[src/rtl/alu_mul_seq.sv]
// Shift-and-add multiply/multiply-accumulate sequencer driving the shared ALU adder.
// Optional MUL_EARLY_TERM_EN: finish as soon as the remaining multiplier bits are zero.
`ifndef ALU_ADD_FUNCTION
`define ALU_ADD_FUNCTION 3'b000
`endif

module alu_mul_seq #(
  parameter int unsigned WIDTH = 32,
  parameter int unsigned CNT_W = 5
) (
  input  logic             clk,
  input  logic             rst_n,
  input  logic             start,
  input  logic             mla,
  input  logic [WIDTH-1:0] op_a,
  input  logic [WIDTH-1:0] op_b,
  input  logic [WIDTH-1:0] acc,
  output logic             busy,
  output logic             done,
  output logic [WIDTH-1:0] result,
  output logic             carry,
  output logic             alu_sel,
  output logic [WIDTH-1:0] alu_a,
  output logic [WIDTH-1:0] alu_b,
  output logic [2:0]       alu_func,
  input  logic [WIDTH-1:0] alu_out,
  input  logic             alu_cout
);

  typedef enum logic [1:0] {S_IDLE, S_ITER, S_DONE} state_t;

  localparam logic [CNT_W-1:0] LAST_CNT = CNT_W'(WIDTH - 1);

  state_t           r_state, w_state_nxt;
  logic [WIDTH-1:0] r_p, r_m, r_q, r_result;
  logic [WIDTH-1:0] w_p_nxt, w_m_nxt, w_q_nxt, w_result_nxt;
  logic [CNT_W-1:0] r_cnt, w_cnt_nxt;
  logic             r_carry, w_carry_nxt;
  logic             w_early;

`ifdef MUL_EARLY_TERM_EN
  assign w_early = (r_q == '0);
`else
  assign w_early = 1'b0;
`endif

  always_comb begin
    w_state_nxt  = r_state;
    w_p_nxt      = r_p;
    w_m_nxt      = r_m;
    w_q_nxt      = r_q;
    w_cnt_nxt    = r_cnt;
    w_carry_nxt  = r_carry;
    w_result_nxt = r_result;
    case (r_state)
      S_IDLE: begin
        if (start) begin
          w_p_nxt     = mla ? acc : '0;
          w_m_nxt     = op_a;
          w_q_nxt     = op_b;
          w_cnt_nxt   = '0;
          w_carry_nxt = 1'b0;
          w_state_nxt = S_ITER;
        end
      end
      S_ITER: begin
        if (w_early) begin
          w_state_nxt  = S_DONE;
          w_result_nxt = r_p;
        end else begin
          if (r_q[0]) begin
            w_p_nxt     = alu_out;
            w_carry_nxt = r_carry | alu_cout;
          end
          w_m_nxt   = r_m << 1;
          w_q_nxt   = r_q >> 1;
          w_cnt_nxt = r_cnt + 1'b1;
          // result captures the post-update P so it is valid throughout DONE
          if (r_cnt == LAST_CNT) begin
            w_state_nxt  = S_DONE;
            w_result_nxt = r_q[0] ? alu_out : r_p;
          end
        end
      end
      S_DONE:  w_state_nxt = S_IDLE;
      default: w_state_nxt = S_IDLE;
    endcase
  end

  always_ff @(posedge clk or negedge rst_n) begin
    if (!rst_n) begin
      r_state  <= S_IDLE;
      r_p      <= '0;
      r_m      <= '0;
      r_q      <= '0;
      r_cnt    <= '0;
      r_carry  <= 1'b0;
      r_result <= '0;
    end else begin
      r_state  <= w_state_nxt;
      r_p      <= w_p_nxt;
      r_m      <= w_m_nxt;
      r_q      <= w_q_nxt;
      r_cnt    <= w_cnt_nxt;
      r_carry  <= w_carry_nxt;
      r_result <= w_result_nxt;
    end
  end

  assign busy     = (r_state != S_IDLE);
  assign done     = (r_state == S_DONE);
  assign alu_sel  = busy;
  assign result   = r_result;
  assign carry    = r_carry;
  assign alu_a    = r_p;
  assign alu_b    = r_m;
  assign alu_func = `ALU_ADD_FUNCTION;

endmodule

[config.mk]
export PLATFORM = ihp-sg13g2
export DESIGN_NAME = alu_mul_seq
export DESIGN_NICKNAME = d
export VERILOG_FILES = /design/src/rtl/alu_mul_seq.sv
export SDC_FILE = /design/constraint.sdc
export NUM_CORES = 1
export LEC_CHECK = 0
export ABC_CLOCK_PERIOD_IN_PS = 1360
export BUFFER_PORTS_ARGS = -buffer_cell sg13g2_buf_2
export CORE_UTILIZATION = 50
export CTS_CLUSTER_DIAMETER = 80
export CTS_CLUSTER_SIZE = 7
export DETAILED_ROUTE_END_ITERATION = 8
export PLACE_DENSITY_LB_ADDON = 0.25
export RECOVER_POWER = 25
export SLEW_MARGIN = 20
export SYNTH_ARGS = -nofsm -noshare
export SYNTH_HDL_FRONTEND = slang
export SYNTH_SLANG_ARGS = --single-unit
[constraint.sdc]
create_clock -name clk -period 1.36 [get_ports clk]
set_input_delay 0.068 -clock clk [delete_from_list [all_inputs] [get_ports clk]]
set_output_delay 0.068 -clock clk [all_outputs]
set_load 0.03 [all_outputs]
; Word-level counts from Yosys, hierarchy flattened
; Cells that the tools add are included.
[word_totals]
input_bits = 133
out_inout_bits = 103
register_bits = 136
[op_classes]
n_addsub = 1
bitwise_logic = 1
n_reduce_logical = 7
eq_ne = 6
muxes = 16
[ops]
columns = op, n
row1 = one-hot mux 32 bit (2 select lines), 3
row2 = 2-to-1 mux 32 bit, 5
row3 = one-hot mux 5 bit (2 select lines), 1
row4 = != test 2 bit (second input constant), 3
row5 = AND reduction 2 bit, 3
row6 = adder 5 x 1 -> 5 bit (second input constant), 1
row7 = equality test 5 bit (second input constant), 1
row8 = 2-to-1 mux 5 bit, 1
row9 = 2-to-1 mux 2 bit, 2
row10 = one-hot mux 2 bit (2 select lines), 1
row11 = nonzero test 2 bit, 2
row12 = AND reduction 3 bit, 1
row13 = equality test 2 x 1 -> 1 bit (second input constant), 1
row14 = equality test 2 bit (second input constant), 1
row15 = zero test 2 bit, 1
row16 = 2-to-1 mux 1 bit, 2
row17 = one-hot mux 1 bit (2 select lines), 1
row18 = bitwise OR 1 bit, 1

; Longest topological paths before layout
; Gate-level depths: netlist of the first run.
[depth]
word_depth = 3
ltp_mapped = 7
depth_no_buf = 3

; Worst setup path before layout of the first run
; No wires, ideal clock.
[synth_timing]
kind = reg2reg
start = register r_state[1]
end = register r_m[1], in the netlist alu_b[1]
path_slack_ns = 0.387
setup_ns = 0.123
required_time_ns = 1.237
path_stages_with_launch = 8
t_arrival_ns = 0.850
path_buffers = 4
path_cell_list = dfrbpq_1 -> buf_8 -> nand2b_1 -> buf_4 -> buf_8 -> buf_8 -> mux2_1 -> mux2_1
[synth_between]
elab_chain_len = 3
[synth_lines]
columns = element, line
row1 = from (decl), 34  ; state_t r_state, w_state_nxt;
row2 = from (signal assigned), 100  ; r_state <= w_state_nxt;
row3 = equality test 2 x 1 -> 1 bit / zero test 2 bit (equally long branches), 55  ; case (r_state)
row4 = nonzero test 2 bit (no line) / != test 2 bit (equally long branches), --
row5 = AND reduction 2 bit (no line), --
row6 = to (signal assigned), 102  ; r_m <= w_m_nxt;
row7 = to (decl), 35  ; logic [WIDTH-1:0] r_p, r_m, r_q, r_result;
; Several ways; a longest one is shown, not always the timed one.
; A chain may end at the register's enable or synchronous reset.

; Final worst setup path of the first run
[layout_timing]
start = register r_state[0]
end = register r_m[21], in the netlist alu_b[21]
; Same word-level chain as after synthesis.

==> results.yml, run 1 <==
timing:
  drv_fanout: 1
  rsz0062_at_grt: "no"
  tightestPinTransition_ns: 0.270
  min_period_ns: 1.24
  skew_ns: 0.00698
  period_share_pct: 90.9
  max_freq_mhz: 809
  slew_headroom_pct: 89.2
  finalHoldViolCount: 0
  setup_viol: 0
  final_max_slew_viol_count: 0
  finalSetupTns_ns: 0
critical_path:
  crit_path_top_delay_cell: "dfrbpq_1"
  r2r_setup_slack_ns: 0.12
  end_kind: "flip-flop"
  critPathKind: "reg2reg"
  arrival_ns: 1.48
  r2r_cells: 5
  critPathMaxStageDelay_ns: 0.25
  cpLargestDelayFamily: "buffers and inverters"
  start_kind: "flip-flop"
  r2r-start: "r_state[0]"
  r2r-end: "alu_b[21]"
  critPathLaunch: "r_state[0]"
  required_ns: 1.61
  path_max_fanout: 8
  worstPathCellList: "nor2_2 > nor2_2 > buf_2 > buf_2 > mux2_1"
  path_buf_inv: 2
detailed_routing:
  drt_iter0_drc: 292
  wl_per_cell_um: 31.7
  drt_wl_total_um: 30800
  vias_per_cell: 5.74
  ant_nets: 0
  drcViolationCount: 0
  drt-pass1-iter-count: 4
  vias: 5589
floorplanning:
  fp-row-count: 41
  tapCellCount: 0
  initial_core_util_pct: 51.7
  die_w_um: 195
  io_pins: 236
  fp.dieArea_um2: 38100
  die_y_um: 195
  core_um2: 24800
yosys:
  yosys_warnings: 1
  synth_compound_area_share_pct: 3.18
  synth_comb_area_leader: "multiplexers"
  synth_cells: 547
  netlist_area_um2: 12800
  ys_seq_area_share_pct: 52.0
  synth_cell_types: 26
  synth_seq_cells: 136
  synth_mux_area_share_pct: 32.6
  synthXorXnorAreaFrac_pct: 0
  syn_area_per_cell_um2: 23.4
  synth-simple-area-share_pct: 5.48
global_route:
  grt_pass1_vias: 6207
  grt_max_degree: 17
  grt_pass1_wl_um: 46800
  antenna_found_initial: 0
  grt_use_total_pct: 10.8
  grt-ovfl-total: 0
cts:
  clk_transition_reported_paths_ns: 0.02
  numCtsBuffers: 49
  cts_tree: "built"
  clkSinkCount: 136
  cts_buffer_depth: 3
  insertion_delay_ns: 0.37
  cts-htree-levels: 5
  clock-root-buffer: "buf_8"
layout:
  design_area_um2: 18000
  fillerInstances: 968
  nets: 1100
  syn_to_final_growth_pct: 40.6
  regArea_um2: 6660
  diodes: 0
  drive_above_1_share_pct: 31.6
  multi_input_area_um2: 5280
pwr:
  cellPowerDensity_nw_per_um2: 1180
  p_clk_share_pct: 23.4
  p_int_mw: 15.5
  swShare_pct: 27.0
  irDropWorstVdd_mv: 14.0
  seq_power_share_pct: 41.4
  switching_power_mw: 5.74
  p_leak_nw: 614
  pwr-share-comb_pct: 35.2
worst_hold_path:
  min_to: "result[30]"
  min_path_type: "in2reg"
  min-delay-start: "alu_out[30]"
  whs_path_depth: 3
place:
  placedInstanceArea_um2: 14900
  gp_congestion: 0.614
  port_buffers: 232
  dp_hpwl_um: 22200
run_status:
  violations: "max-fanout violations"
  outcome: "finished, violations left"
job:
  maxCapViolations: 0
==> stage by stage <==
step | utilization (%) | cells | total power [mW] | hold slack, ns | worst slack (ns)
final | 72.8 | 973 | 21.2 | 0.0152 | 0.124
after global routing | 72.8 | 973 | 22.1 | 0.00299 | 0.0415
after CTS | 72.5 | 967 | 21.2 | 0.00150 | 0.0415
after detailed placement | 60.2 | 818 | 16.0 | 0.253 | 0.126
after global placement | 60.2 | 818 | 15.8 | 0.243 | 0.158
after floorplan | - | 549 | 14.1 | 0.165 | 0.387
==> sequential cells by signal, summed over array words and instances (netlist names) <==
register  cells
r_q          32
alu_a        32
r_cnt         5
r_state       2
carry         1
alu_b        32
result       32
==> layout make-up <==
cell class / instances / share of cell area [%]
flip-flops and latches: 136 / 37.0
clock buffers: 49 / 8.34
clock inverters: 8 / 0.242
tie cells: 3 / 0.121
inverters: 18 / 0.544
multi-input cells: 346 / 29.3
repair buffers: 413 / 24.5
==> cell usage in the layout, fill, tap and decap left out, types with 5 or more instances in the layout <==
master	synthesis	final
inv_1	18	26
and2_1	26	26
buf_2	7	247
mux2_1	230	230
dfrbpq_1	136	136
or2_1	9	9
and3_1	7	7
buf_1	13	63
nand3_1	5	5
a221oi_1	7	7
dlygate4sd3_1	0	96
o21ai_1	25	25
nand2_1	15	15
buf_8	12	38
buf_16	4	16
==> logic make-up (layout without fill, tap and decap cells) <==
| family | count (synthesis) | count (layout) |
|---|---|---|
| buf+inv | 64 | 488 |
| flops | 136 | 136 |
| compound gates | 40 | 40 |
| other cells | 1 | 3 |
| simple gates | 76 | 76 |
| mux | 230 | 230 |
==> tightest hold or removal path, cell delays in order <==
cell and delay [ns]:
buf_2 0.05, mux2_1 0.10, mux2_1 0.10
==> cell usage after synthesis, drive strengths merged <==
library cell,n,area [µm²]
nand3,5,45.4
mux2,230,4170
tielo,1,7.26
dfrbpq,136,6660
and2,26,236
nand4,1,10.9
nor2b,5,49.0
or2,9,81.6
and4,1,14.5
a221oi,7,102
nor3,1,9.07
a21oi,4,36.3
inv,18,98.0
o21ai,25,227
nand2,15,109
buf,46,767
nand2b,2,18.1
nor2,4,39.9
and3,7,88.9
a22oi,4,43.4
==> worst max path at each step <==
| stage | slack (ns) | cells past startpoint | to |
|---|---|---|---|
| 4_1_cts | 0.04 | 5 | alu_sel |
| 3_3_place_gp | 0.16 | 5 | alu_b[20] |
| 3_5_place_dp | 0.13 | 5 | alu_b[21] |
| 5_1_grt | 0.04 | 5 | alu_sel |
| 6_report | 0.12 | 5 | alu_b[21] |
| 2_1_floorplan | 0.39 | 7 | alu_b[1] |
==> timing repair <==
item                                    4_1_cts  5_1_grt
gates resized for setup                       0        0
setup buffers                                 0        2
endpoints found under the setup margin        0        2
hold buffers                                 92        4
endpoints found under the hold margin        88        4
==> metal layers <==
layer | up-vias | wire length [µm] | track usage [%]
Metal3 | 88 | 13900 | 17.2
Metal1 | 2886 | - | -
Metal4 | 0 | 612 | 0.219
Metal5 | - | 0 | 0
Metal2 | 2615 | 16400 | 26.7
==> power groups by stage <==
stage / Sequential [mW] / Combinational [mW] / Clock [mW]
floorplan: 9.68 / 4.46 / 0
global placement: 8.76 / 7.06 / 0
detailed placement: 8.81 / 7.24 / 0
CTS: 8.79 / 7.42 / 4.98
global route: 8.95 / 7.96 / 5.21
finish: 8.79 / 7.47 / 4.97
Note: power is estimated with default switching activity, not from simulation.
==> run 2: changes to the inputs <==
--- a/config.mk
+++ b/config.mk
@@ -5,15 +5,16 @@
 export SDC_FILE = /design/constraint.sdc
 export NUM_CORES = 1
 export LEC_CHECK = 0
-export ABC_CLOCK_PERIOD_IN_PS = 1360
+export ABC_CLOCK_PERIOD_IN_PS = 1150
 export BUFFER_PORTS_ARGS = -buffer_cell sg13g2_buf_2
 export CORE_UTILIZATION = 50
+export CTS_BUF_LIST = sg13g2_buf_4 sg13g2_buf_8 sg13g2_buf_16
 export CTS_CLUSTER_DIAMETER = 80
 export CTS_CLUSTER_SIZE = 7
 export DETAILED_ROUTE_END_ITERATION = 8
 export PLACE_DENSITY_LB_ADDON = 0.25
 export RECOVER_POWER = 25
-export SLEW_MARGIN = 20
+export SLEW_MARGIN = 30
 export SYNTH_ARGS = -nofsm -noshare
 export SYNTH_HDL_FRONTEND = slang
 export SYNTH_SLANG_ARGS = --single-unit
==> constraint.sdc (replaced) <==
create_clock -name clk -period 1.15 [get_ports clk]
set_input_delay 0.0575 -clock clk [delete_from_list [all_inputs] [get_ports clk]]
set_output_delay 0.0575 -clock clk [all_outputs]
set_load 0.03 [all_outputs]
==> results.yml, run 2 (synthesis gave the netlist of run 1 again) <==
global_route:
  grt_max_degree: 17
  grt_pass1_vias: 6246
  grt-ovfl-total: 0
  grt_pass1_wl_um: 45800
  grt_use_total_pct: 10.5
  antenna_found_initial: 0
floorplanning:
  io_pins: 236
  fp.dieArea_um2: 38100
  die_w_um: 195
  die_y_um: 195
  tapCellCount: 0
  initial_core_util_pct: 51.7
  fp-row-count: 41
  core_um2: 24800
cts:
  cts-htree-levels: 5
  clkSinkCount: 136
  clk_transition_reported_paths_ns: 0.02
  cts_tree: "built"
  cts_buffer_depth: 3
  numCtsBuffers: 49
  insertion_delay_ns: 0.37
  clock-root-buffer: "buf_8"
layout:
  post-route-util_pct: 73.7
  fillerInstances: 934
  final_cell_mix: "buf_2, mux2_1, dfrbpq_1"
  diodes: 0
  syn_to_final_growth_pct: 42.5
  drive_above_1_share_pct: 32.6
  nets: 1112
  final_common_cell: "buf_2"
run_status:
  violations: "max-fanout violations"
  outcome: "finished, violations left"
critical_path:
  path_depth: 5
  required_ns: 1.39
  worstPathCellList: "nand2b_1 > buf_8 > buf_1 > mux2_1 > mux2_1"
  path_buf_inv: 2
  r2r-end: "r_q[27]"
  critPathMaxStageDelay_ns: 0.22
  cpLargestDelayFamily: "buffers and inverters"
  r2r_setup_slack_ns: 0.04
  r2r_cells: 5
  critPathKind: "reg2reg"
  arrival_ns: 1.35
  path_max_fanout: 8
  start_kind: "flip-flop"
  crit_path_top_delay_cell: "dfrbpq_1"
  crit_path_frequent_cell: "mux2_1"
  r2r-start: "r_state[0]"
  critPathCapture: "r_q[27]"
  critPathLaunch: "r_state[0]"
  end_kind: "flip-flop"
worst_hold_path:
  min_path_type: "in2reg"
place:
  pre_cts_slack_ns: 0.0347
  dp_hpwl_um: 22100
  gp_congestion: 0.617
  port_buffers: 232
detailed_routing:
  vias_per_cell: 5.78
  drt-pass1-iter-count: 4
  wl_per_cell_um: 30.7
  drt_wl_total_um: 30300
  vias: 5697
  drt_iter0_drc: 295
  wl_metal3_um: 13800
  route.metal4.wl_um: 590
  drcViolationCount: 0
  drt-metal2-wl_um: 15900
  ant_nets: 0
pwr:
  p_leak_nw: 606
  cellPowerDensity_nw_per_um2: 1380
  irDropWorstVdd_mv: 11.4
timing:
  fin_ws_ns: 0.0406
  period_share_pct: 96.5
  final_max_slew_viol_count: 0
  drv_fanout: 1
  tightestPinTransition_ns: 0.270
  min_period_ns: 1.11
  slew_headroom_pct: 89.2
  max_freq_mhz: 901
  skew_ns: 0.00683
  setup_viol: 0
  finalHoldViolCount: 0
  rsz0062_at_grt: "yes"
job:
  maxCapViolations: 0
==> run 2: cell types whose count changed in the layout (fill, tap and decap cells not counted), sizes merged <==
cell         change
dlygate4sd3      +1
buf             +11
==> run 2: final cells by class <==
cell class / count / area [µm²] / area share, %
Timing Repair Buffer: 425 / 4650 / 25.4
Sequential cell: 136 / 6660 / 36.5
Inverter: 18 / 98.0 / 0.537
Clock inverter: 8 / 43.5 / 0.238
Clock buffer: 49 / 1500 / 8.24
Tie cell: 3 / 21.8 / 0.119
Multi-Input combinational cell: 346 / 5280 / 28.9
==> run 2: metrics by stage <==
stage | std cells | total power, mW | hold WS (ns) | TNS (ns) | cell area, µm²
4_1_cts | 985 | 25.3 | 0.000754 | 0 | 18300
5_1_grt | 985 | 26.3 | 0.00103 | -0.0242 | 18300
3_3_place_gp | 829 | 19.0 | 0.234 | 0 | 15200
2_1_floorplan | 549 | 16.7 | 0.155 | 0 | 12800
6_report | 985 | 25.3 | 0.0143 | 0 | 18300
3_5_place_dp | 829 | 19.2 | 0.245 | 0 | 15200
==> run 2: worst min path at each step <==
stage,startpoint,cells past startpoint,slack (ns),to
after floorplan,rst_n,0,0.15,alu_a[0]
after global placement,op_a[0],3,0.23,alu_b[0]
after detailed placement,op_a[0],3,0.24,alu_b[0]
after CTS,alu_out[12],3,0.0008,result[12]
after global routing,alu_out[19],3,0.001,result[19]
final,alu_out[21],3,0.01,result[21]
==> run 2: what timing repair did <==
item                                   in CTS  in global routing
hold buffers                               97                  0
pin swaps                                   1                  1
setup buffers                               2                  0
endpoints found under the hold margin      96                  0
gates resized for setup                     2                  3
gates cloned                                0                  0
setup endpoints to repair                   3                 10
==> run 2: metal layers <==
layer   up-vias  GRT usage, %  part of all wire [%]
Metal1     2911             -                     -
Metal4        2        0.0693                   1.9
Metal3      103          17.0                    46
Metal2     2681          25.8                    52
Metal5        -             0                 0.023
==> run 2: worst register-to-register path, delay by kind of cell (launching register included) <==
family,cells,stage delay [ns]
buf+inv,2,0.31
mux,2,0.29
flops,1,0.22
simple gates,1,0.17
==> run 2: power by group <==
| group | total, mW | switching, mW | internal, mW |
|---|---|---|---|
| Combinational | 9.07 | 4.14 | 4.92 |
| Sequential | 10.4 | 0.931 | 9.43 |
| Clock | 5.83 | 1.70 | 4.14 |
==> run 3: changes to the inputs <==
--- a/config.mk
+++ b/config.mk
@@ -5,7 +5,7 @@
 export SDC_FILE = /design/constraint.sdc
 export NUM_CORES = 1
 export LEC_CHECK = 0
-export ABC_CLOCK_PERIOD_IN_PS = 1150
+export ABC_CLOCK_PERIOD_IN_PS = 1400
 export BUFFER_PORTS_ARGS = -buffer_cell sg13g2_buf_2
 export CORE_UTILIZATION = 50
 export CTS_BUF_LIST = sg13g2_buf_4 sg13g2_buf_8 sg13g2_buf_16
==> constraint.sdc (replaced) <==
create_clock -name clk -period 1.4 [get_ports clk]
set_input_delay 0.07 -clock clk [delete_from_list [all_inputs] [get_ports clk]]
set_output_delay 0.07 -clock clk [all_outputs]
set_load 0.03 [all_outputs]
==> results.yml, run 3 (synthesis gave the netlist of run 1 again) <==
run_status:
  outcome: "finished, violations left"
  violations: "max-fanout violations"
pwr:
  irDropWorstVdd_mv: 11.1
  p_int_mw: 15.0
  pwr-share-comb_pct: 34.9
  cellPowerDensity_nw_per_um2: 1140
  power_mw: 20.4
  p_leak_nw: 618
  p_clk_share_pct: 23.3
  seq_power_share_pct: 41.7
  switching_power_mw: 5.45
  swShare_pct: 26.7
cts:
  cts-htree-levels: 5
  clock-root-buffer: "buf_8"
  cts_buffer_depth: 3
  insertion_delay_ns: 0.37
  clkSinkCount: 136
  numCtsBuffers: 49
  cts_tree: "built"
  clk_transition_reported_paths_ns: 0.02
timing:
  max_freq_mhz: 776
  finalHoldViolCount: 0
  tightestPinTransition_ns: 0.278
  setup_viol: 0
  rsz0062_at_grt: "no"
  min_period_ns: 1.29
  skew_ns: 0.00545
  finalSetupTns_ns: 0
  period_share_pct: 92.0
  drv_fanout: 1
  fin_ws_ns: 0.112
  slew_headroom_pct: 88.9
  final_max_slew_viol_count: 0
detailed_routing:
  ant_nets: 0
  drcViolationCount: 0
  wl_per_cell_um: 30.7
  drt_wl_total_um: 29600
  drt-pass1-iter-count: 5
  drt_iter0_drc: 255
  vias_per_cell: 5.72
  vias: 5517
critical_path:
  path_max_fanout: 7
  r2r_setup_slack_ns: 0.15
  critPathLaunch: "r_state[0]"
  r2r-end: "result[15]"
  r2r_cells: 5
  end_kind: "output port"
  critPathKind: "reg2out"
  arrival_ns: 1.22
  required_ns: 1.33
  critPathCapture: "alu_sel"
  start_kind: "flip-flop"
  r2r-start: "r_state[0]"
layout:
  multi_input_area_um2: 5280
  regArea_um2: 6660
  fillerInstances: 994
  diodes: 0
  syn_to_final_growth_pct: 39.3
  nets: 1092
  final_cell_mix: "mux2_1, buf_2, dfrbpq_1"
  drive_above_1_share_pct: 29.3
  final_common_cell: "mux2_1"
floorplanning:
  io_pins: 236
  die_w_um: 195
  die_y_um: 195
  fp-row-count: 41
  core_um2: 24800
  initial_core_util_pct: 51.7
  fp.dieArea_um2: 38100
  tapCellCount: 0
global_route:
  antenna_found_initial: 0
  grt_pass1_vias: 6169
  grt_use_total_pct: 10.3
  grt_pass1_wl_um: 45100
  grt_max_degree: 17
  grt-ovfl-total: 0
place:
  dp_hpwl_um: 21800
  gp_congestion: 0.610
  port_buffers: 232
  pre_cts_slack_ns: 0.154
job:
  maxCapViolations: 0
worst_hold_path:
  min_path_type: "in2reg"
  whs_path_depth: 3
-- run 3: area by class of cell --
cell class | instances | area share, %
sequential | 136 | 37.3
multi-input combinational | 346 | 29.6
timing repair buffer | 405 | 23.7
clock buffer | 49 | 8.43
inverter | 18 | 0.549
clock inverter | 8 | 0.244
tie | 3 | 0.122
-- run 3: per-stage QoR --
| step | hold slack, ns | util, % | std cells | instance area, µm² |
|---|---|---|---|---|
| 4_1_cts | 0.00123 | 72.2 | 963 | 17900 |
| 3_3_place_gp | 0.247 | 60.2 | 818 | 14900 |
| 3_5_place_dp | 0.261 | 60.2 | 818 | 14900 |
| 2_1_floorplan | 0.167 | - | 549 | 12800 |
| 6_report | 0.0142 | 72.1 | 965 | 17900 |
| 5_1_grt | 0.00340 | 72.1 | 965 | 17900 |
-- run 3: how the worst min path moves through the flow --
stage	startpoint	slack (ns)	to
after detailed placement	op_a[0]	0.26	alu_b[0]
after floorplan	rst_n	0.17	alu_a[0]
after global routing	alu_out[0]	0.003	result[0]
after global placement	op_a[0]	0.25	alu_b[0]
after CTS	alu_out[28]	0.001	result[28]
final	alu_out[28]	0.01	result[28]
-- run 3: worst max-delay path, cell delays in order (launching register included) --
cell and delay, ns:
dfrbpq_1 0.26, buf_1 0.20, nor2_2 0.09, buf_1 0.10
inv_1 0.07, buf_2 0.13
-- run 3: what timing repair did --
action,in CTS,in global routing
hold buffers,88,1
setup buffers,0,1
endpoints found under the setup margin,0,2
resized for setup,0,0
endpoints found under the hold margin,87,1
-- run 3: routing by layer --
layer	GRT usage, %	part of all wire [%]	wire [µm]
Metal2	24.6	51	15000
Metal3	17.1	47	13900
Metal4	0.474	2.5	753
Metal5	0	0.010	3
-- run 3: power groups by stage --
stage | sequential (mW) | clock, mW | combinational, mW
after floorplan | 9.41 | 0 | 4.33
after global placement | 8.49 | 0 | 6.89
after detailed placement | 8.54 | 0 | 7.00
after CTS | 8.53 | 4.80 | 7.19
after global routing | 8.69 | 5.00 | 7.61
final | 8.53 | 4.77 | 7.13
